### config.mk
export PLATFORM = asap7
export DESIGN_NAME = bfly_serial_out
export DESIGN_NICKNAME = d
export VERILOG_FILES = /design/src/rtl/fft_pkg.sv /design/src/rtl/cmul_w8.sv /design/src/rtl/bfly_serial_out.sv
export SDC_FILE = /design/constraint.sdc
export NUM_CORES = 1
export LEC_CHECK = 0
export ABC_AREA = 0
export BUFFER_PORTS_ARGS = -buffer_cell BUFx2_ASAP7_75t_R
export CAP_MARGIN = 20
export CORE_MARGIN = 1
export CORE_UTILIZATION = 42
export CORNER = BC
export CTS_CLUSTER_SIZE = 28
export DETAILED_ROUTE_END_ITERATION = 8
export GPL_ROUTABILITY_DRIVEN = 0
export PLACE_DENSITY = 0.7
export SLEW_MARGIN = 20
export SYNTH_ARGS = -nofsm -noshare
export SYNTH_HDL_FRONTEND = slang
export SYNTH_SLANG_ARGS = --single-unit
### constraint.sdc
# times in ps, capacitances in fF
create_clock -name clock -period 820 [get_ports clock]
set_input_delay 41 -clock clock [delete_from_list [all_inputs] [get_ports clock]]
set_output_delay 41 -clock clock [all_outputs]
set_load 1 [all_outputs]
### src/rtl/fft_pkg.sv
// Shared constants, FSM state type and W8 twiddle ROM for the radix-2 butterfly.
package fft_pkg;

    localparam int unsigned DW   = 8;
    localparam int unsigned CW   = 8;
    localparam int unsigned FRAC = 7;

    typedef enum logic [2:0] {
        StIdle,
        StMult,
        StAdd,
        StOut0,
        StOut1,
        StOut2,
        StOut3
    } bfly_state_t;

    typedef struct packed {
        logic signed [CW-1:0] re;
        logic signed [CW-1:0] im;
    } twiddle_t;

    // W8^k in Q1.7; +1.0 is clipped to 127 while -1.0 is exact.
    localparam twiddle_t TWIDDLE_ROM [8] = '{
        '{re: 8'sd127,  im: 8'sd0},
        '{re: 8'sd91,   im: -8'sd91},
        '{re: 8'sd0,    im: 8'sh80},
        '{re: -8'sd91,  im: -8'sd91},
        '{re: 8'sh80,   im: 8'sd0},
        '{re: -8'sd91,  im: 8'sd91},
        '{re: 8'sd0,    im: 8'sd127},
        '{re: 8'sd91,   im: 8'sd91}
    };

    localparam logic signed [DW+2:0] SAT_MAX = (DW+3)'(2 ** (DW - 1) - 1);
    localparam logic signed [DW+2:0] SAT_MIN = ~SAT_MAX;

    // Halve an 11-bit sum and clamp to a byte; MSB of the result flags saturation.
    function automatic logic [DW:0] half_sat(input logic signed [DW+2:0] s);
        logic signed [DW+2:0] h;
        h = s >>> 1;
        if (h > SAT_MAX) begin
            return {1'b1, SAT_MAX[DW-1:0]};
        end else if (h < SAT_MIN) begin
            return {1'b1, SAT_MIN[DW-1:0]};
        end
        return {1'b0, h[DW-1:0]};
    endfunction

endpackage

### src/rtl/cmul_w8.sv
// Registered B*W8^k multiplier: products latched on mult_en, rounded sums combinational.
module cmul_w8
    import fft_pkg::*;
(
    input  logic                 clock,
    input  logic                 n_rst,
    input  logic                 mult_en,
    input  logic [2:0]           w,
    input  logic signed [DW-1:0] br,
    input  logic signed [DW-1:0] bi,
    output logic signed [DW+1:0] wbr,
    output logic signed [DW+1:0] wbi
);

    localparam int unsigned PW = DW + CW;
    localparam int unsigned SW = PW + 1;
    localparam logic signed [SW-1:0] HALF = SW'(2 ** (FRAC - 1));

    twiddle_t             tw;
    logic signed [PW-1:0] rr_q, ii_q, ri_q, ir_q;
    logic signed [SW-1:0] pr, pi;

    assign tw = TWIDDLE_ROM[w];

    always_ff @(posedge clock or negedge n_rst) begin
        if (!n_rst) begin
            rr_q <= '0;
            ii_q <= '0;
            ri_q <= '0;
            ir_q <= '0;
        end else if (mult_en) begin
            rr_q <= PW'(br) * PW'($signed(tw.re));
            ii_q <= PW'(bi) * PW'($signed(tw.im));
            ri_q <= PW'(br) * PW'($signed(tw.im));
            ir_q <= PW'(bi) * PW'($signed(tw.re));
        end
    end

    always_comb begin
        pr = SW'(rr_q) - SW'(ii_q);
        pi = SW'(ri_q) + SW'(ir_q);
    end

    // Round half up, then drop the Q1.7 fraction; result always fits 10 bits.
    assign wbr = (DW+2)'((pr + HALF) >>> FRAC);
    assign wbi = (DW+2)'((pi + HALF) >>> FRAC);

endmodule

### src/rtl/bfly_serial_out.sv
// Radix-2 DIT butterfly with byte-serial valid/ready output.
// Optional sticky saturation flag port ovf when SAT_FLAG_EN is defined.
module bfly_serial_out
    import fft_pkg::*;
(
    input  logic          clock,
    input  logic          n_rst,
    input  logic          start,
    input  logic [2:0]    w,
    input  logic [DW-1:0] rea,
    input  logic [DW-1:0] ima,
    input  logic [DW-1:0] reb,
    input  logic [DW-1:0] imb,
    output logic          busy,
    output logic [DW-1:0] dout,
    output logic          dout_valid,
    input  logic          dout_ready,
    output logic          dout_last
`ifdef SAT_FLAG_EN
    ,
    output logic          ovf
`endif
);

    bfly_state_t          state_q, state_d;
    logic                 cap, mult_en, y_en;
    logic [2:0]           w_q;
    logic signed [DW-1:0] rea_q, ima_q, reb_q, imb_q;
    logic signed [DW-1:0] y0r_q, y0i_q, y1r_q, y1i_q;
    logic signed [DW+1:0] wbr, wbi;
    logic signed [DW+2:0] s0r, s0i, s1r, s1i;
    logic [DW:0]          r0r, r0i, r1r, r1i;

    cmul_w8 u_cmul (
        .clock   (clock),
        .n_rst   (n_rst),
        .mult_en (mult_en),
        .w       (w_q),
        .br      (reb_q),
        .bi      (imb_q),
        .wbr     (wbr),
        .wbi     (wbi)
    );

    always_comb begin
        s0r = (DW+3)'(rea_q) + (DW+3)'(wbr);
        s0i = (DW+3)'(ima_q) + (DW+3)'(wbi);
        s1r = (DW+3)'(rea_q) - (DW+3)'(wbr);
        s1i = (DW+3)'(ima_q) - (DW+3)'(wbi);
        r0r = half_sat(s0r);
        r0i = half_sat(s0i);
        r1r = half_sat(s1r);
        r1i = half_sat(s1i);
    end

    always_comb begin
        state_d    = state_q;
        cap        = 1'b0;
        mult_en    = 1'b0;
        y_en       = 1'b0;
        busy       = 1'b1;
        dout_valid = 1'b0;
        dout_last  = 1'b0;
        dout       = '0;
        unique case (state_q)
            StIdle: begin
                busy = 1'b0;
                if (start) begin
                    cap     = 1'b1;
                    state_d = StMult;
                end
            end
            StMult: begin
                mult_en = 1'b1;
                state_d = StAdd;
            end
            StAdd: begin
                y_en    = 1'b1;
                state_d = StOut0;
            end
            StOut0: begin
                dout_valid = 1'b1;
                dout       = y0r_q;
                if (dout_ready) state_d = StOut1;
            end
            StOut1: begin
                dout_valid = 1'b1;
                dout       = y0i_q;
                if (dout_ready) state_d = StOut2;
            end
            StOut2: begin
                dout_valid = 1'b1;
                dout       = y1r_q;
                if (dout_ready) state_d = StOut3;
            end
            StOut3: begin
                dout_valid = 1'b1;
                dout_last  = 1'b1;
                dout       = y1i_q;
                if (dout_ready) state_d = StIdle;
            end
            default: state_d = StIdle;
        endcase
    end

    always_ff @(posedge clock or negedge n_rst) begin
        if (!n_rst) begin
            state_q <= StIdle;
            w_q     <= '0;
            rea_q   <= '0;
            ima_q   <= '0;
            reb_q   <= '0;
            imb_q   <= '0;
            y0r_q   <= '0;
            y0i_q   <= '0;
            y1r_q   <= '0;
            y1i_q   <= '0;
        end else begin
            state_q <= state_d;
            if (cap) begin
                w_q   <= w;
                rea_q <= rea;
                ima_q <= ima;
                reb_q <= reb;
                imb_q <= imb;
            end
            if (y_en) begin
                y0r_q <= r0r[DW-1:0];
                y0i_q <= r0i[DW-1:0];
                y1r_q <= r1r[DW-1:0];
                y1i_q <= r1i[DW-1:0];
            end
        end
    end

`ifdef SAT_FLAG_EN
    logic ovf_q;

    always_ff @(posedge clock or negedge n_rst) begin
        if (!n_rst) begin
            ovf_q <= 1'b0;
        end else if (cap) begin
            ovf_q <= 1'b0;
        end else if (y_en && (r0r[DW] | r0i[DW] | r1r[DW] | r1i[DW])) begin
            ovf_q <= 1'b1;
        end
    end

    assign ovf = ovf_q;
`else
    logic unused_sat;
    assign unused_sat = r0r[DW] | r0i[DW] | r1r[DW] | r1i[DW];
`endif

endmodule

### asap7_excerpts/config.mk
# From asap7/config.mk (excerpt)
# The design's config.mk overrides what is set with ?=.
export DONT_USE_CELLS          = *x1p*_ASAP7* *xp*_ASAP7*
export DONT_USE_CELLS          += SDF* ICG*
export IO_PLACER_H             ?= M4
export IO_PLACER_V             ?= M5
export MIN_ROUTING_LAYER       ?= M2
export MIN_CLK_ROUTING_LAYER   ?= M4
export MAX_ROUTING_LAYER       ?= M7
### asap7_excerpts/tech.lef
# From asap7/lef/asap7_tech_1x_201209.lef (excerpt)
LAYER M1
  TYPE ROUTING ;
  DIRECTION VERTICAL ;
  PITCH 0.036 ;
  WIDTH 0.018 ;
END M1
LAYER M2
  TYPE ROUTING ;
  DIRECTION HORIZONTAL ;
  WIDTH 0.018 ;
  PITCH 0.045 0.036 ;
END M2
LAYER M3
  TYPE ROUTING ;
  DIRECTION VERTICAL ;
  PITCH 0.036 ;
  WIDTH 0.018 ;
END M3
LAYER M4
  TYPE ROUTING ;
  DIRECTION HORIZONTAL ;
  PITCH 0.048 ;
  WIDTH 0.024 ;
END M4
LAYER M5
  TYPE ROUTING ;
  DIRECTION VERTICAL ;
  PITCH 0.048 ;
  WIDTH 0.024 ;
END M5
LAYER M6
  TYPE ROUTING ;
  DIRECTION HORIZONTAL ;
  PITCH 0.064 ;
  WIDTH 0.032 ;
END M6
LAYER M7
  TYPE ROUTING ;
  DIRECTION VERTICAL ;
  PITCH 0.064 ;
  WIDTH 0.032 ;
  TYPE ROUTING ;
  DIRECTION VERTICAL ;
END M7
# From asap7/lef/asap7sc7p5t_28_R_1x_220121a.lef (excerpt)
SITE asap7sc7p5t
  CLASS CORE ;
  SIZE 0.054 BY 0.270 ;
END asap7sc7p5t
### asap7_excerpts/setRC.tcl
# From asap7/setRC.tcl (excerpt)
# kohm/um and fF/um, for estimates until the routed wires are extracted.
set_layer_rc -layer M2 -resistance 4.62311E-02 -capacitance 1.84542E-01
set_layer_rc -layer M3 -resistance 3.63251E-02 -capacitance 1.53955E-01
set_layer_rc -layer M4 -resistance 2.03083E-02 -capacitance 1.89434E-01
set_layer_rc -layer M5 -resistance 1.93005E-02 -capacitance 1.71593E-01
set_layer_rc -layer M6 -resistance 1.18619E-02 -capacitance 1.76146E-01
set_layer_rc -layer M7 -resistance 1.25311E-02 -capacitance 1.47030E-01
set_wire_rc -signal -resistance 3.23151E-02 -capacitance 1.73323E-01
set_wire_rc -clock -resistance 5.13971E-02 -capacitance 1.44549E-01
### asap7_excerpts/cells.lib
/* Parts of the Liberty data used for synthesis and timing (excerpt, values as in the source). It
   holds, for a selection of cell families, the type with the most total area after synthesis (run
   1). It also covers part of the worst setup path after synthesis (run 1). Some of that path's arcs
   have their delay table, in full. Further tables are examples, with their first few index points
   only. Units and nominal conditions, the same in each file, are given once. Everything else is
   left out. */
/* asap7/lib/NLDM/asap7sc7p5t_AO_RVT_FF_nldm_211120.lib.gz */
library (asap7sc7p5t_AO_RVT_FF_nldm_211120) {
  delay_model : table_lookup;
  capacitive_load_unit (1,ff);
  leakage_power_unit : "1pW";
  time_unit : "1ps";
  voltage_unit : "1V";
  nom_temperature : 0;
  nom_voltage : 0.77;
  operating_conditions (PVT_0P77V_0C) {
    process : 1;
    temperature : 0;
    voltage : 0.77;
  }
  cell (AO21x1_ASAP7_75t_R) {
    area : 0.08748;
    leakage_power () {
      value : 82.0151;
    }
    pin (Y) {
      direction : output;
      function : "(A1 * A2) + (B)";
    }
    pin (A1) {
      direction : input;
      capacitance : 0.620008;
    }
    pin (A2) {
      direction : input;
      capacitance : 0.634173;
    }
    pin (B) {
      direction : input;
      capacitance : 0.634463;
    }
  }
}
/* asap7/lib/NLDM/asap7sc7p5t_INVBUF_RVT_FF_nldm_220122.lib.gz */
library (asap7sc7p5t_INVBUF_RVT_FF_nldm_211120) {
  lu_table_template (delay_template_7x7_x1) {
    variable_1 : input_net_transition;
    variable_2 : total_output_net_capacitance;
  }
  cell (BUFx2_ASAP7_75t_R) {
    area : 0.0729;
    pin (Y) {
      direction : output;
      function : "A";
      timing () {
        related_pin : "A";
        timing_sense : positive_unate;
        timing_type : combinational;
        cell_fall (delay_template_7x7_x1) {
          index_1 ("5, 10, 20, 40, 80, 160, 320");
          index_2 ("1.44, 2.88, 5.76, 11.52, 23.04, 46.08, 92.16");
          values ( \
            "13.3951, 15.6055, 19.421, 26.363, 39.8217, 66.6058, 120.096", \
            "15.033, 17.2451, 21.0313, 27.9712, 41.4448, 68.2199, 121.71", \
            "18.1586, 20.3794, 24.1683, 31.066, 44.5322, 71.325, 124.821", \
            "22.9131, 25.2633, 29.1814, 36.1697, 49.6531, 76.4239, 129.922", \
            "29.5341, 32.0679, 36.0939, 43.2757, 56.7233, 83.4518, 136.725", \
            "38.7051, 41.5085, 45.8997, 53.2235, 66.7106, 93.3994, 146.873", \
            "51.8613, 55.0698, 59.9474, 67.7138, 81.4166, 108.192, 161.789" \
          );
        }
      }
    }
    pin (A) {
      direction : input;
      capacitance : 0.577042;
    }
  }
}
/* asap7/lib/NLDM/asap7sc7p5t_SIMPLE_RVT_FF_nldm_211120.lib.gz */
library (asap7sc7p5t_SIMPLE_RVT_FF_nldm_250407) {
  lu_table_template (delay_template_7x7) {
    variable_1 : input_net_transition;
    variable_2 : total_output_net_capacitance;
  }
  power_lut_template (power_template_7x7) {
    variable_1 : input_transition_time;
    variable_2 : total_output_net_capacitance;
  }
  cell (AND2x2_ASAP7_75t_R) {
    area : 0.08748;
    pin (Y) {
      direction : output;
      function : "(A * B)";
      timing () {
        related_pin : "B";
        timing_sense : positive_unate;
        timing_type : combinational;
        cell_fall (delay_template_7x7) {
          index_1 ("5, 10, 20, 40, 80, 160, 320");
          index_2 ("1.44, 2.88, 5.76, 11.52, 23.04, 46.08, 92.16");
          values ( \
            "13.9294, 16.1726, 19.993, 26.9498, 40.448, 67.2566, 120.767", \
            "15.5715, 17.8149, 21.6388, 28.6146, 42.1023, 68.8939, 122.448", \
            "18.7696, 20.9977, 24.8384, 31.8057, 45.2973, 72.1149, 125.675", \
            "23.5796, 25.9486, 29.8863, 36.932, 50.426, 77.243, 130.764", \
            "30.38, 32.9329, 37.0757, 44.2087, 57.7727, 84.57, 138.107", \
            "40.1348, 43.0062, 47.404, 54.7516, 68.3536, 95.1079, 148.678", \
            "54.5025, 57.6843, 62.6229, 70.5026, 84.3015, 110.899, 164.382" \
          );
        }
      }
    }
    pin (A) {
      direction : input;
      capacitance : 0.565527;
    }
    pin (B) {
      direction : input;
      capacitance : 0.577011;
    }
  }
  cell (FAx1_ASAP7_75t_R) {
    area : 0.20412;
    cell_leakage_power : 145.43;
    leakage_power () {
      value : 145.43;
    }
    pin (CON) {
      direction : output;
      function : "(!A * !B) + (!A * !CI) + (!B * !CI)";
    }
    pin (SN) {
      direction : output;
      function : "(A * B * !CI) + (A * !B * CI) + (!A * B * CI) + (!A * !B * !CI)";
    }
    pin (A) {
      direction : input;
      capacitance : 2.04328;
    }
    pin (B) {
      direction : input;
      capacitance : 2.24198;
    }
    pin (CI) {
      direction : input;
      capacitance : 1.65129;
    }
  }
  cell (NAND2x1_ASAP7_75t_R) {
    area : 0.08748;
    cell_leakage_power : 73.0228;
    leakage_power () {
      value : 73.0228;
    }
    pin (Y) {
      direction : output;
      function : "(!A) + (!B)";
    }
    pin (A) {
      direction : input;
      capacitance : 1.07898;
    }
    pin (B) {
      direction : input;
      capacitance : 1.08055;
    }
  }
  cell (OR3x1_ASAP7_75t_R) {
    area : 0.08748;
    pin (Y) {
      direction : output;
      function : "(A) + (B) + (C)";
      timing () {
        related_pin : "B";
        timing_sense : positive_unate;
        timing_type : combinational;
        cell_fall (delay_template_7x7) {
          index_1 ("5, 10, 20, 40, 80, 160, 320");
          index_2 ("0.72, 1.44, 2.88, 5.76, 11.52, 23.04, 46.08");
          values ( \
            "19.2169, 21.7814, 26.0397, 33.4254, 47.1044, 73.8192, 127.044", \
            "20.2748, 22.8326, 27.0857, 34.4821, 48.1633, 74.8882, 128.115", \
            "22.4748, 25.0305, 29.2927, 36.6892, 50.3726, 77.0935, 130.352", \
            "25.9875, 28.6273, 33.0291, 40.5594, 54.3197, 81.0686, 134.302", \
            "31.447, 34.216, 38.7115, 46.3394, 60.2711, 87.1582, 140.417", \
            "40.3625, 43.3191, 47.9924, 55.8124, 69.782, 96.7108, 150.181", \
            "54.7927, 58.0733, 63.2417, 71.4313, 85.6963, 112.686, 165.906" \
          );
        }
      }
    }
    pin (A) {
      direction : input;
      capacitance : 0.653695;
    }
    pin (B) {
      direction : input;
      capacitance : 0.613187;
    }
    pin (C) {
      direction : input;
      capacitance : 0.646268;
    }
  }
  cell (XNOR2x2_ASAP7_75t_R) {
    area : 0.16038;
    cell_leakage_power : 154.365;
    leakage_power () {
      value : 154.365;
    }
    pin (Y) {
      direction : output;
      function : "(A * B) + (!A * !B)";
      internal_power () {
        related_pin : "B";
        rise_power (power_template_7x7) {
          index_1 ("5, 10");
          index_2 ("1.44, 2.88, 5.76");
          values ( \
            "1.28126, 1.30148, 1.31864", \
            "1.26902, 1.28803, 1.30624" \
          );
        }
      }
    }
    pin (A) {
      direction : input;
      capacitance : 1.08224;
    }
    pin (B) {
      direction : input;
      capacitance : 1.01434;
    }
  }
}
/* asap7/lib/NLDM/asap7sc7p5t_SEQ_RVT_FF_nldm_220123.lib */
library (asap7sc7p5t_SEQ_RVT_FF_nldm_220123) {
  power_lut_template (passive_power_template_7x1) {
    variable_1 : input_transition_time;
  }
  cell (DFFASRHQNx1_ASAP7_75t_R) {
    area : 0.37908;
    leakage_power () {
      value : 190.671;
    }
    pin (QN) {
      direction : output;
      function : "IQN";
    }
    pin (CLK) {
      direction : input;
      capacitance : 0.503152;
      internal_power () {
        when : "(!D * !RESETN * !SETN * !QN)";
        rise_power (passive_power_template_7x1) {
          index_1 ("5, 10, 20");
          values ( \
            "0.3345, 0.32966, 0.324972" \
          );
        }
      }
    }
    pin (D) {
      direction : input;
      capacitance : 0.623429;
    }
    pin (RESETN) {
      direction : input;
      capacitance : 0.802909;
    }
    pin (SETN) {
      direction : input;
      capacitance : 1.16446;
    }
    ff (IQN,IQNN) {
      clear : "!SETN";
      clocked_on : "CLK";
      next_state : "!D";
      preset : "!RESETN";
    }
  }
}
* Word-level counts from Yosys, hierarchy flattened
Memory sizes are Yosys's and may differ from the RTL's.
Index checks and enable logic that the tools add are counted.
** Storage, ports and cells
- Flip-flop bits (word level) :: 134
- Memory bits (read-only) :: 128
- Input port bits :: 39
- Output and inout port bits :: 11
- Logic and storage cells :: 87
- Memories kept :: 1
** Memories
- (no name shown) :: depth 8, width 16, rd ports 1, clocked after Yosys merged registers in 0, wr ports 0, line cmul_w8.sv:23 : assign tw = TWIDDLE_ROM[w];
** Operators by class
- Add/subtract/negate cells :: 8
- $mul :: 4
- $lt $le $gt $ge :: 9
- Equal/unequal tests :: 11
- Multiplexer cells :: 36
- Bitwise logic cells :: 1
- Reductions and logical operators :: 3
** Operator list (count)
- 8-bit 2-to-1 mux :: 12
- 8-bit by 8-bit multiplier with 16-bit output :: 4
- 10-bit by 8-bit greater-than comparator with 1-bit output, second input constant :: 4
- 10-bit by 8-bit less-than comparator with 1-bit output, second input constant :: 4
- 17-bit by 8-bit adder with 17-bit output, second input constant :: 2
- 16-bit 2-to-1 mux :: 2
- 8-bit case mux with 4 select lines :: 1
- 8-bit by 10-bit adder with 11-bit output :: 2
- 8-bit by 10-bit subtractor with 11-bit output :: 2
- 3-bit case mux with 7 select lines :: 1
- 16-bit by 16-bit adder with 17-bit output :: 1
- 16-bit by 16-bit subtractor with 17-bit output :: 1
- 1-bit 2-to-1 mux :: 15
- 3-bit 2-to-1 mux :: 5
- 2-bit inequality test, second input constant :: 5
- 3-bit equality test, second input constant :: 3
- 3-bit by 2-bit equality test with 1-bit output, second input constant :: 2
- 5-bit AND reduction :: 1
- 4-bit greater-or-equal comparator, second input constant :: 1
- 3-bit inverter with 4-bit output :: 1
- 4-bit OR reduction :: 1
- 3-bit by 1-bit equality test with 1-bit output, second input constant :: 1
- 3-bit logical NOT :: 1

* Longest topological paths before layout
Gate-level depths: netlist (run 1).
- Depth after elaboration :: 7
- Gate-level depth with buffers :: 26
- Gate-level depth less buffers :: 23

* By module
From an unflattened synthesis (run 1), not the netlist that was laid out.
** Second synthesis, totals
- Cell total of the unflattened synthesis :: 2298
- Area, all modules :: 279.921 um^2
** By module, submodules not included
- cmul_w8 :: times used 1, cells each 1722, area an instance 200.300 um^2, sequential area each 24.261 um^2
- bfly_serial_out :: times used 1, cells each 576, area an instance 79.621 um^2, sequential area each 26.536 um^2

* Worst setup path before layout (run 1)
Ideal clock, no wire load.
- Kind :: reg2reg
- From :: register w_q[2]
- To :: register u_cmul.ir_q[14]
- Setup time :: 14.7 ps
- Data arrival time :: 596.0 ps
- Data required time :: 805.3 ps
- Path slack :: 209.3 ps
- Stages on the path, launching flop included :: 23
- Buffers on the path :: 6
- Period minus slack after synthesis :: 610.7 ps
- Path through :: DFFASRHQNx1 > BUFx2 > BUFx2 > BUFx2 > BUFx2 > BUFx2 > OR3x1 > AND2x2 > OA211x2 > FAx1 > FAx1 > FAx1 > BUFx2 > MAJx2 > MAJx2 > MAJx2 > MAJx2 > MAJx2 > INVx1 > MAJx2 > MAJx2 > XOR2x2 > AO21x1
** Between the ends
- Cells in the longest elaborated chain, start to end :: 5
** RTL lines
- start, declared :: line bfly_serial_out.sv:27 : logic [2:0] w_q;
- start signal, assigned :: line bfly_serial_out.sv:121 : w_q <= w;
- 3-bit inverter with 4-bit output (not written as such) :: line cmul_w8.sv:23
- memory 8 x 16 bit
- 16-bit 2-to-1 mux (not written as such) (2 in series) :: line cmul_w8.sv:23
- 8-bit by 8-bit multiplier with 16-bit output :: line cmul_w8.sv:35 : ir_q <= PW'(bi) * PW'($signed(tw.re));
- end signal, assigned :: line cmul_w8.sv:35
- end, declared :: line cmul_w8.sv:20 : logic signed [PW-1:0] rr_q, ii_q, ri_q, ir_q;
No other way between the ends. The select of a mux whose other input is x is not followed.
A chain may end at the register's enable or synchronous reset.

* Worst setup path after layout (run 1)
- From :: register w_q[2]
- To :: register u_cmul.ri_q[14]
** Between the ends
- Cells in the longest elaborated chain, start to end :: 5
** RTL lines
- 3-bit inverter with 4-bit output (not written as such) :: line cmul_w8.sv:23
- memory 8 x 16 bit
- 16-bit 2-to-1 mux (not written as such) (2 in series) :: line cmul_w8.sv:23
- 8-bit by 8-bit multiplier with 16-bit output :: line cmul_w8.sv:34 : ri_q <= PW'(br) * PW'($signed(tw.im));
- end signal, assigned :: line cmul_w8.sv:34
- end, declared :: line cmul_w8.sv:20
No other way between the ends. The select of a mux whose other input is x is not followed.

* Use of the excerpt's cells after synthesis (run 1)
** Instances and area
- DFFASRHQNx1 :: count 134, area of all instances 50.797 um^2
- XNOR2x2 :: count 162, area of all instances 25.982 um^2
- FAx1 :: count 122, area of all instances 24.903 um^2
- AO21x1 :: count 208, area of all instances 18.196 um^2
- NAND2x1 :: count 142, area of all instances 12.422 um^2
- AND2x2 :: count 137, area of all instances 11.985 um^2
- BUFx2 :: count 163, area of all instances 11.883 um^2
- OR3x1 :: count 71, area of all instances 6.211 um^2
- other types (40) :: count 1221, area of all instances 127.633 um^2
- all cells :: count 2360, area of all instances 290.011 um^2

* Slew, load and delay along the worst setup path after synthesis (run 1)
Ideal clock, no wire load.
** Launch
- Kind :: reg2reg
- Clock arrival at the launching flip-flop :: 0.0 ps
** Arcs
- DFFASRHQNx1 :: timing arc CLK to QN, edges rise to fall, slew at the input 0.0 ps, load 2.34 fF, cell delay 42.9 ps, output arrival 42.9 ps
- BUFx2 :: timing arc A to Y, edges fall to fall, slew at the input 23.9 ps, load 7.27 fF, cell delay 27.0 ps, output arrival 69.8 ps
- BUFx2 :: timing arc A to Y, edges fall to fall, slew at the input 21.2 ps, load 8.30 fF, cell delay 27.5 ps, output arrival 97.3 ps
- BUFx2 :: timing arc A to Y, edges fall to fall, slew at the input 23.6 ps, load 8.35 fF, cell delay 28.2 ps, output arrival 125.5 ps
- BUFx2 :: timing arc A to Y, edges fall to fall, slew at the input 23.8 ps, load 7.60 fF, cell delay 27.3 ps, output arrival 152.8 ps
- BUFx2 :: timing arc A to Y, edges fall to fall, slew at the input 22.0 ps, load 6.97 fF, cell delay 26.1 ps, output arrival 178.9 ps
- OR3x1 :: timing arc B to Y, edges fall to fall, slew at the input 20.4 ps, load 1.18 fF, cell delay 24.2 ps, output arrival 203.1 ps
- AND2x2 :: timing arc B to Y, edges fall to fall, slew at the input 11.3 ps, load 0.57 fF, cell delay 14.6 ps, output arrival 217.8 ps
- OA211x2 :: timing arc A2 to Y, edges fall to fall, slew at the input 5.4 ps, load 1.65 fF, cell delay 22.8 ps, output arrival 240.5 ps
- FAx1 :: timing arc CI to SN, edges fall to rise, slew at the input 11.8 ps, load 1.65 fF, cell delay 38.6 ps, output arrival 279.2 ps
- FAx1 :: timing arc CI to SN, edges rise to fall, slew at the input 42.1 ps, load 2.24 fF, cell delay 56.5 ps, output arrival 335.6 ps
- FAx1 :: timing arc B to CON, edges fall to rise, slew at the input 42.9 ps, load 3.56 fF, cell delay 41.3 ps, output arrival 377.0 ps
- FAx1 :: timing arc CON to SN, edges rise to fall, slew at the input 59.4 ps, load 0.58 fF, cell delay 14.5 ps, output arrival 391.5 ps
- BUFx2 :: timing arc A to Y, edges fall to fall, slew at the input 21.7 ps, load 5.23 fF, cell delay 23.9 ps, output arrival 415.4 ps
- MAJx2 :: timing arc B to Y, edges fall to fall, slew at the input 16.2 ps, load 1.08 fF, cell delay 23.2 ps, output arrival 438.6 ps
- MAJx2 :: timing arc C to Y, edges fall to fall, slew at the input 9.0 ps, load 1.08 fF, cell delay 19.9 ps, output arrival 458.5 ps
- MAJx2 :: timing arc C to Y, edges fall to fall, slew at the input 9.3 ps, load 1.08 fF, cell delay 20.0 ps, output arrival 478.5 ps
- MAJx2 :: timing arc C to Y, edges fall to fall, slew at the input 9.2 ps, load 1.08 fF, cell delay 20.0 ps, output arrival 498.5 ps
- MAJx2 :: timing arc C to Y, edges fall to fall, slew at the input 9.2 ps, load 0.68 fF, cell delay 19.3 ps, output arrival 517.7 ps
- INVx1 :: timing arc A to Y, edges fall to rise, slew at the input 8.1 ps, load 1.07 fF, cell delay 7.1 ps, output arrival 524.8 ps
- MAJx2 :: timing arc C to Y, edges rise to rise, slew at the input 9.0 ps, load 1.07 fF, cell delay 17.4 ps, output arrival 542.2 ps
- MAJx2 :: timing arc C to Y, edges rise to rise, slew at the input 9.6 ps, load 1.08 fF, cell delay 17.5 ps, output arrival 559.7 ps
- XOR2x2 :: timing arc B to Y, edges rise to rise, slew at the input 9.4 ps, load 0.63 fF, cell delay 23.7 ps, output arrival 583.4 ps
- AO21x1 :: timing arc A2 to Y, edges rise to rise, slew at the input 6.8 ps, load 0.62 fF, cell delay 12.6 ps, output arrival 596.0 ps
** At the end point
- Data arrival time :: 596.0 ps
- Data required time :: 805.3 ps
- Path slack :: 209.3 ps

==> results of run 1 <==
[layer usage]
layer  wire [um]  GRT usage [%]
M2          2429          23.90
M3          3357          20.47
M4           765          2.997
M5            98          1.405
M6             5              0
M7             0              0
[registers in the layout, summed over array words and instances (netlist names)]
register	cells
u_cmul.ii_q	16
u_cmul.ir_q	16
u_cmul.ri_q	16
u_cmul.rr_q	16
ima_q	8
imb_q	8
rea_q	8
reb_q	8
y0i_q	8
y0r_q	8
y1i_q	8
y1r_q	8
state_q	3
w_q	3
[critical path, cell delays in order, from the launching register on]
cell         delay [ps]
DFFASRHQNx1          62
BUFx3                50
AND2x2               38
AO21x1               62
NAND2x1              52
MAJx2                24
OR2x2                16
FAx1                 43
XOR2x2               31
FAx1                 40
INVx1                15
FAx1                 21
MAJx2                25
MAJx2                22
MAJx2                21
MAJx2                22
MAJx2                21
MAJx2                22
INVx1                 9
MAJx2                18
MAJx2                18
XNOR2x2              21
OA21x2               14
[per-stage QoR]
step | util, % | hold slack, ps
global placement | 43.20 | 37.69
global route | 45.10 | 1.546
floorplan | - | 24.10
finish | 45.10 | 2.917
detailed placement | 43.29 | 38.78
CTS | 45.10 | 0.3463
[cells in the mapped netlist (2+ instances only)]
library cell / count / share of area (%)
DFFASRHQNx1: 134 / 18
NAND3x1: 5 / 0.28
NAND2x1: 142 / 4.3
OR2x2: 63 / 1.9
AND4x1: 15 / 0.53
AO222x2: 2 / 0.12
BUFx2: 163 / 4.1
OR3x2: 3 / 0.11
OA21x2: 105 / 3.7
BUFx3: 3 / 0.090
OR5x1: 5 / 0.20
OR3x1: 71 / 2.1
XNOR2x2: 162 / 9.0
OA31x2: 5 / 0.38
NOR2x1: 134 / 4.0
BUFx6f: 2 / 0.10
AO33x2: 3 / 0.15
OA22x2: 12 / 0.60
MAJx2: 137 / 6.2
NOR3x1: 6 / 0.33
AO22x1: 20 / 0.90
AND3x1: 71 / 2.1
INVx1: 236 / 3.6
FAx1: 122 / 8.6
AND5x1: 12 / 0.48
AO32x1: 38 / 1.5
OA211x2: 51 / 2.1
OAI22x1: 26 / 1.3
AOI221x1: 2 / 0.14
AO31x2: 7 / 0.56
AND2x2: 137 / 4.1
AOI21x1: 51 / 2.1
AO21x1: 208 / 6.3
XNOR2x1: 2 / 0.12
AOI22x1: 8 / 0.40
AOI211x1: 13 / 0.78
XOR2x2: 90 / 5.0
OAI21x1: 43 / 1.7
OR4x1: 13 / 0.46
AO211x2: 7 / 0.56
AO221x1: 24 / 1.2
[kinds of logic (layout without fill, tap and decap cells)]
logic type                 after synthesis  count (layout)  synth area share [%]
and+or+nand+nor                        678             678                 21.07
AOI/OAI and AO/OA                      630             630                 24.70
buffers and inverters                  404             412                 7.848
adders and majority gates              259             259                 14.79
xor gates and xnor gates               254             254                 14.06
DFF                                    134             134                 17.52
other                                    1             134               0.01508
[cells in the final DEF (no fill, tap or decap), types with 5 or more instances in the layout]
master,instances
OA211x2,51
INVx1,236
OAI21x1,43
AND3x1,71
OA31x2,5
OR3x1,71
OR4x1,13
AO32x1,38
MAJx2,137
NOR3x1,6
AO211x2,7
AO22x1,20
BUFx3,30
OA21x2,105
XNOR2x2,162
NAND2x1,142
TIEHIx1,134
FAx1,122
AO31x2,7
OR2x2,63
AND2x2,137
OA22x2,12
AND4x1,15
AND5x1,12
OAI22x1,26
BUFx2,110
XOR2x2,90
AO21x1,208
NAND3x1,5
AOI22x1,8
AO221x1,24
DFFASRHQNx1,134
BUFx16f,18
AOI21x1,51
OR5x1,5
AOI211x1,13
NOR2x1,134
[area by class of cell]
class                      instances  area, um2  area share [%]
clock buffer                      22      6.299           2.032
timing repair buffer             144      11.58           3.735
tap                              243      7.086           2.286
clock inverter                    10      1.618          0.5221
multi-input combinational       1821      216.4           69.82
sequential                       134      50.80           16.39
inverter                         236      10.32           3.330
tie                              134      5.861           1.891
[path summary, 6_finish.rpt]
check	start	end	slack, ps	depth (start not counted)
worst min register to register	y0r_q[1]	y0r_q[1]	38	1
min in group asynchronous	n_rst	u_cmul.ri_q[10]	6	3
worst min-delay path	reb[3]	reb_q[3]	3	3
max in group asynchronous	n_rst	imb_q[5]	666	6
worst max-delay path	w_q[2]	u_cmul.ri_q[14]	89	22
worst max register to register	w_q[2]	u_cmul.ri_q[14]	89	22
==> flow_summary.json, run 1 <==
{
  "status": "finished clean",
  "drt_first_pass_iters": 4,
  "min_path_type": "input pin to register",
  "fin_skew_ps": 6.962,
  "netlist_area_um2": 290.0,
  "drt-initial-drc-count": 733,
  "via_count": 21800,
  "fill_cells": 3366,
  "ant_nets": 0,
  "ys_ff_latch": 134,
  "grt_pass1_wl_mm": 10.37,
  "clockRootBuffer": "BUFx8",
  "holdBufCountCts": 62,
  "wl_mm": 6.656,
  "row_count": 97,
  "setup_tns_ps": 0,
  "viasPerCell": 7.945,
  "rsz0062_at_grt": "no",
  "h-tree-depth": 4,
  "globalRouteOverflowTotal": 0,
  "async_flop_share_pct": 100.0,
  "postSynthCellCount": 2360,
  "synth_ff_type": "DFFASRHQNx1",
  "drive_above_1_share_pct": 38.62,
  "cts_buffer_depth": 2,
  "grt_usage_pct": 10.02,
  "setup_ws_ps": 89.06,
  "final_hold_viol_count": 0,
  "numCtsBuffers": 17,
  "placed_cell_area_um2": 297.5,
  "clk_latency_ps": 64,
  "ys_types": 48,
  "cap_violations": 0,
  "ys_seq_area_share_pct": 17.52,
  "post-route-drc-count": 0,
  "cts_setup_buffers": 0,
  "wl_per_cell_um": 2.426,
  "numPortBuffers": 49,
  "cts-resized-gates": 0,
  "crit_path_start_kind": "register",
  "grt_pass1_vias": 19560,
  "tightestPinTransition_ps": 250.5,
  "finalCritPeriodShare_pct": 89.14,
  "slew_headroom_pct": 21.73,
  "die_w_um": 28.28,
  "path_class": "register to register",
  "setup_violations": 0,
  "endpoint_kind": "register",
  "yosys_warnings": 1,
  "cts.sinks": 134,
  "max_freq_mhz": 1368,
  "ios": 50,
  "fin_nets": 2649,
  "area_growth_pct": 6.882,
  "avgSynthCellArea_um2": 0.1229,
  "period_needed_ps": 730.9,
  "fin_cells": 2744,
  "die_h_um": 28.28,
  "dpl.hpwl_mm": 5.125,
  "crit_fanout": 64,
  "crit_required_ps": 866,
  "cp.arrival_ps": 777,
  "initial_core_util_pct": 42.19,
  "fin_area_um2": 310.0,
  "antennaDiodeCount": 0,
  "dp.cells": 2650,
  "pre_cts_ws_ps": 117.3,
  "die-area_um2": 799.6,
  "core-area_um2": 687.3,
  "cts_tree": "done",
  "cts.clk_slew.worst_paths_ps": 12,
  "grt_max_degree": 70,
  "maxSlewViolCount": 0
}
Power of run 1 is left out: the tool's default activity adds up to more than one toggle a clock period on the data nets, which glitch-free logic cannot reach.
==> run 2: changes to the inputs <==
Settings changed: CORE_UTILIZATION 42 to 31, CTS_BUF_LIST set to BUFx8_ASAP7_75t_R BUFx16f_ASAP7_75t_R, PLACE_DENSITY 0.7 to 0.58.
==> flow_summary.json, run 2 (synthesized netlist as in run 1, its figures left out) <==
{
  "grt_usage_pct": 7.780,
  "clk_latency_ps": 64,
  "drt-initial-drc-count": 580,
  "wl_per_cell_um": 2.475,
  "die-area_um2": 1062,
  "drt_first_pass_iters": 6,
  "drive_above_1_share_pct": 38.75,
  "cts.sinks": 134,
  "cp_cell_sequence": "BUFx3 > INVx1 > NAND2x1 > AND2x2 > AO21x1 > OR2x2 > XNOR2x2 > FAx1 > FAx1 > FAx1 > MAJx2 > MAJx2 > MAJx2 > MAJx2 > INVx1 > MAJx2 > MAJx2 > XOR2x2 > AO21x1",
  "globalRouteOverflowTotal": 0,
  "endpoint_kind": "register",
  "ant_nets": 0,
  "regToRegStartpoint": "w_q[2]",
  "core-area_um2": 922.6,
  "slew_headroom_pct": 38.24,
  "dpl.hpwl_mm": 5.273,
  "final_cell_mix": "INVx1 (236), AO21x1 (208), XNOR2x2 (162)",
  "cpPeakStageDelay_ps": 113,
  "fin_nets": 2654,
  "grt_pass1_vias": 19560,
  "path_class": "register to register",
  "critical_path_depth": 19,
  "cts_buffer_depth": 2,
  "path_buf_inv": 3,
  "min_path_type": "input pin to register",
  "numPortBuffers": 49,
  "cts.clk_slew.worst_paths_ps": 11,
  "viasPerCell": 7.762,
  "crit_fanout": 21,
  "hold_depth": 3,
  "setup_violations": 0,
  "pre_cts_ws_ps": 120.4,
  "finalCritPeriodShare_pct": 86.65,
  "initial_core_util_pct": 31.43,
  "hold_start": "rea[4]",
  "antennaDiodeCount": 0,
  "cap_violations": 0,
  "clockRootBuffer": "BUFx8",
  "rsz0062_at_grt": "no",
  "slowest_stage": "FAx1",
  "reg2regPathDepth": 19,
  "cts_tree": "done",
  "r2r-end": "u_cmul.ir_q[14]",
  "numCtsBuffers": 17,
  "fin_skew_ps": 6.675,
  "grt_max_degree": 94,
  "grt_pass1_wl_mm": 10.69,
  "wl_mm": 6.899,
  "crit_path_start_kind": "register",
  "crit_required_ps": 865,
  "setup_ws_ps": 109.5,
  "h-tree-depth": 4,
  "cp.arrival_ps": 756,
  "final_common_cell": "INVx1",
  "final_hold_viol_count": 0,
  "maxSlewViolCount": 0,
  "fill_cells": 4356,
  "ios": 50,
  "period_needed_ps": 710.5,
  "r2r_slack_ps": 109,
  "row_count": 112,
  "tightestPinTransition_ps": 197.6,
  "max_freq_mhz": 1407,
  "min_to": "rea_q[4]",
  "die_w_um": 32.59,
  "via_count": 21630,
  "cpLargestDelayFamily": "adder cells",
  "die_h_um": 32.59,
  "status": "finished clean",
  "setup_tns_ps": 0,
  "post-route-drc-count": 0,
  "area_growth_pct": 7.918,
  "crit_top_cell": "MAJx2"
}
## run 2: repair_timing
action / in CTS / in global routing
gates resized for setup: 0 / 0
endpoints found under the hold margin: 52 / 7
setup buffers: 0 / 0
hold buffers: 64 / 3
## run 2: routing by layer
layer  routed length, um  vias up  share of wire (%)  global-route usage, %
M2                  2760    12470                 40                  19.23
M4                   623       96                9.0                  1.871
M3                  3404     1155                 49                  15.50
M1                     -     7909                  -                      -
M5                   103        2                1.5                  1.163
M6                     2        2              0.029                0.02896
M7                     4        -              0.058                0.04686
## run 2: tightest hold or removal path, delay by kind of cell
kind | cells | cell delay [ps]
buffers and inverters | 2 | 23
AO/OA/AOI/OAI | 1 | 14
## run 2: cell type report
type,count,area [um2],area share (%)
multi-input combinational,1821,216.4,69.15
timing repair buffer,149,12.06,3.853
tap,281,8.194,2.618
sequential,134,50.80,16.23
inverter,236,10.32,3.298
tie,134,5.861,1.873
clock inverter,15,4.024,1.286
clock buffer,17,5.307,1.696
## run 2: metrics by stage
step,area (um2),instances,utilization [%],hold slack [ps]
6_report,313.0,2787,33.92,5.115
5_1_grt,313.0,2787,33.92,1.832
4_1_cts,312.1,2782,33.83,0.02794
2_1_floorplan,295.8,2493,-,24.10
3_3_place_gp,298.1,2686,32.31,38.22
3_5_place_dp,298.1,2686,32.31,38.15
## run 2: worst max path at each step
stage,from,end
after global routing,w_q[2],u_cmul.ir_q[14]
after detailed placement,w_q[2],u_cmul.ir_q[14]
after global placement,w_q[2],u_cmul.ir_q[14]
final,w_q[2],u_cmul.ir_q[14]
after floorplan,w_q[2],u_cmul.ir_q[14]
after CTS,w_q[2],u_cmul.ir_q[14]
Power of run 2 is left out for the same reason.
==> run 3: changes to the inputs <==
==> constraint.sdc (replaced) <==
# times in ps, capacitances in fF
create_clock -name clock -period 820 [get_ports clock]
set_input_delay 246 -clock clock [delete_from_list [all_inputs] [get_ports clock]]
set_output_delay 246 -clock clock [all_outputs]
set_load 1 [all_outputs]
==> flow_summary.json, run 3 (synthesized netlist as in run 1, its figures left out) <==
{
  "final_cell_mix": "INVx1 (236), AO21x1 (208), XNOR2x2 (162)",
  "maxSlewViolCount": 0,
  "rsz0062_at_grt": "no",
  "final_hold_viol_count": 0,
  "holdBufCountCts": 0,
  "grt_pass1_vias": 19000,
  "status": "finished clean",
  "fin_nets": 2588,
  "post-route-drc-count": 0,
  "cts_setup_buffers": 0,
  "die-area_um2": 1062,
  "gr-usage-m2_pct": 19.52,
  "crit_required_ps": 865,
  "cp.arrival_ps": 756,
  "cts.sinks": 134,
  "grt_pass1_wl_mm": 10.62,
  "via_count": 21450,
  "setup_violations": 0,
  "area_growth_pct": 5.862,
  "drive_above_1_share_pct": 37.09,
  "h-tree-depth": 4,
  "min_path_type": "register to register",
  "clk_latency_ps": 65,
  "period_needed_ps": 711.2,
  "endpoint_kind": "register",
  "cts_tree": "done",
  "max_freq_mhz": 1406,
  "grt_usage_pct": 7.738,
  "wl_per_cell_um": 2.538,
  "dpl.hpwl_mm": 5.320,
  "finalCritPeriodShare_pct": 86.73,
  "ios": 50,
  "drt-initial-drc-count": 531,
  "cts.clk_slew.worst_paths_ps": 11,
  "slew_headroom_pct": 24.02,
  "viasPerCell": 7.882,
  "die_w_um": 32.59,
  "final_common_cell": "INVx1",
  "drt_first_pass_iters": 4,
  "setup_tns_ps": 0,
  "m3_usage_pct": 15.14,
  "die_h_um": 32.59,
  "grt_use_m4_pct": 1.591,
  "ant_nets": 0,
  "cts_buffer_depth": 2,
  "tightestPinTransition_ps": 243.1,
  "path_class": "register to register",
  "initial_core_util_pct": 31.43,
  "globalRouteOverflowTotal": 0,
  "grt_max_degree": 93,
  "core-area_um2": 922.6,
  "crit_fanout": 23,
  "reg2regPathDepth": 19,
  "cts-resized-gates": 0,
  "numPortBuffers": 49,
  "cap_violations": 0,
  "crit_path_start_kind": "register",
  "row_count": 112,
  "wl_mm": 6.906,
  "numCtsBuffers": 17,
  "clockRootBuffer": "BUFx8",
  "grt-busiest-layer": "M2",
  "fin_skew_ps": 8.191,
  "antennaDiodeCount": 0,
  "hold_depth": 1
}
run 3: worst max-delay path, stage by stage, from the launching register on:
cell and delay, ps:
DFFASRHQNx1 51, BUFx3 33, INVx1 16, NAND2x1 35, AND2x2 28, AO21x1 57
OR2x2 33, XNOR2x2 28, FAx1 49, FAx1 60, FAx1 111, MAJx2 44
MAJx2 21, MAJx2 21, MAJx2 20, INVx1 9, MAJx2 18, MAJx2 18
XOR2x2 24, AO21x1 13
run 3: layer usage:
| metal | up-vias | wire, um |
|---|---|---|
| M1 | 7780 | - |
| M2 | 12310 | 2821 |
| M3 | 1245 | 3357 |
| M4 | 100 | 586 |
| M5 | 6 | 125 |
| M6 | 4 | 4 |
| M7 | - | 10 |
run 3: per-stage QoR:
step	util [%]	worst slack [ps]	instance area, um2	hold slack, ps	cells
after detailed placement	32.33	114.4	298.3	38.29	2689
final	33.28	108.8	307.0	38.83	2721
after global placement	32.33	125.7	298.3	38.18	2689
after floorplan	-	209.3	295.8	36.49	2493
after global routing	33.28	81.42	307.0	39.65	2721
after CTS	33.28	109.1	307.0	38.52	2721
run 3: final cells by class:
cell class	instances	area [um2]
flip-flops and latches	134	50.80
multi-input cells	1821	216.4
well taps	281	8.194
clock inverters	14	3.208
tie cells	134	5.861
clock buffers	18	5.482
repair buffers	83	6.736
inverters	236	10.32
fillers	4259	615.6
run 3: path summary, 6_finish.rpt:
path / from / end / slack, ps
min: y1i_q[2] / y1i_q[2] / 39
max: w_q[2] / u_cmul.ir_q[14] / 109
min reg2reg: y1i_q[2] / y1i_q[2] / 39
max reg2reg: w_q[2] / u_cmul.ir_q[14] / 109
max in group asynchronous: n_rst / u_cmul.ri_q[2] / 479
min in group asynchronous: n_rst / imb_q[3] / 194
Power of run 3 is left out for the same reason.
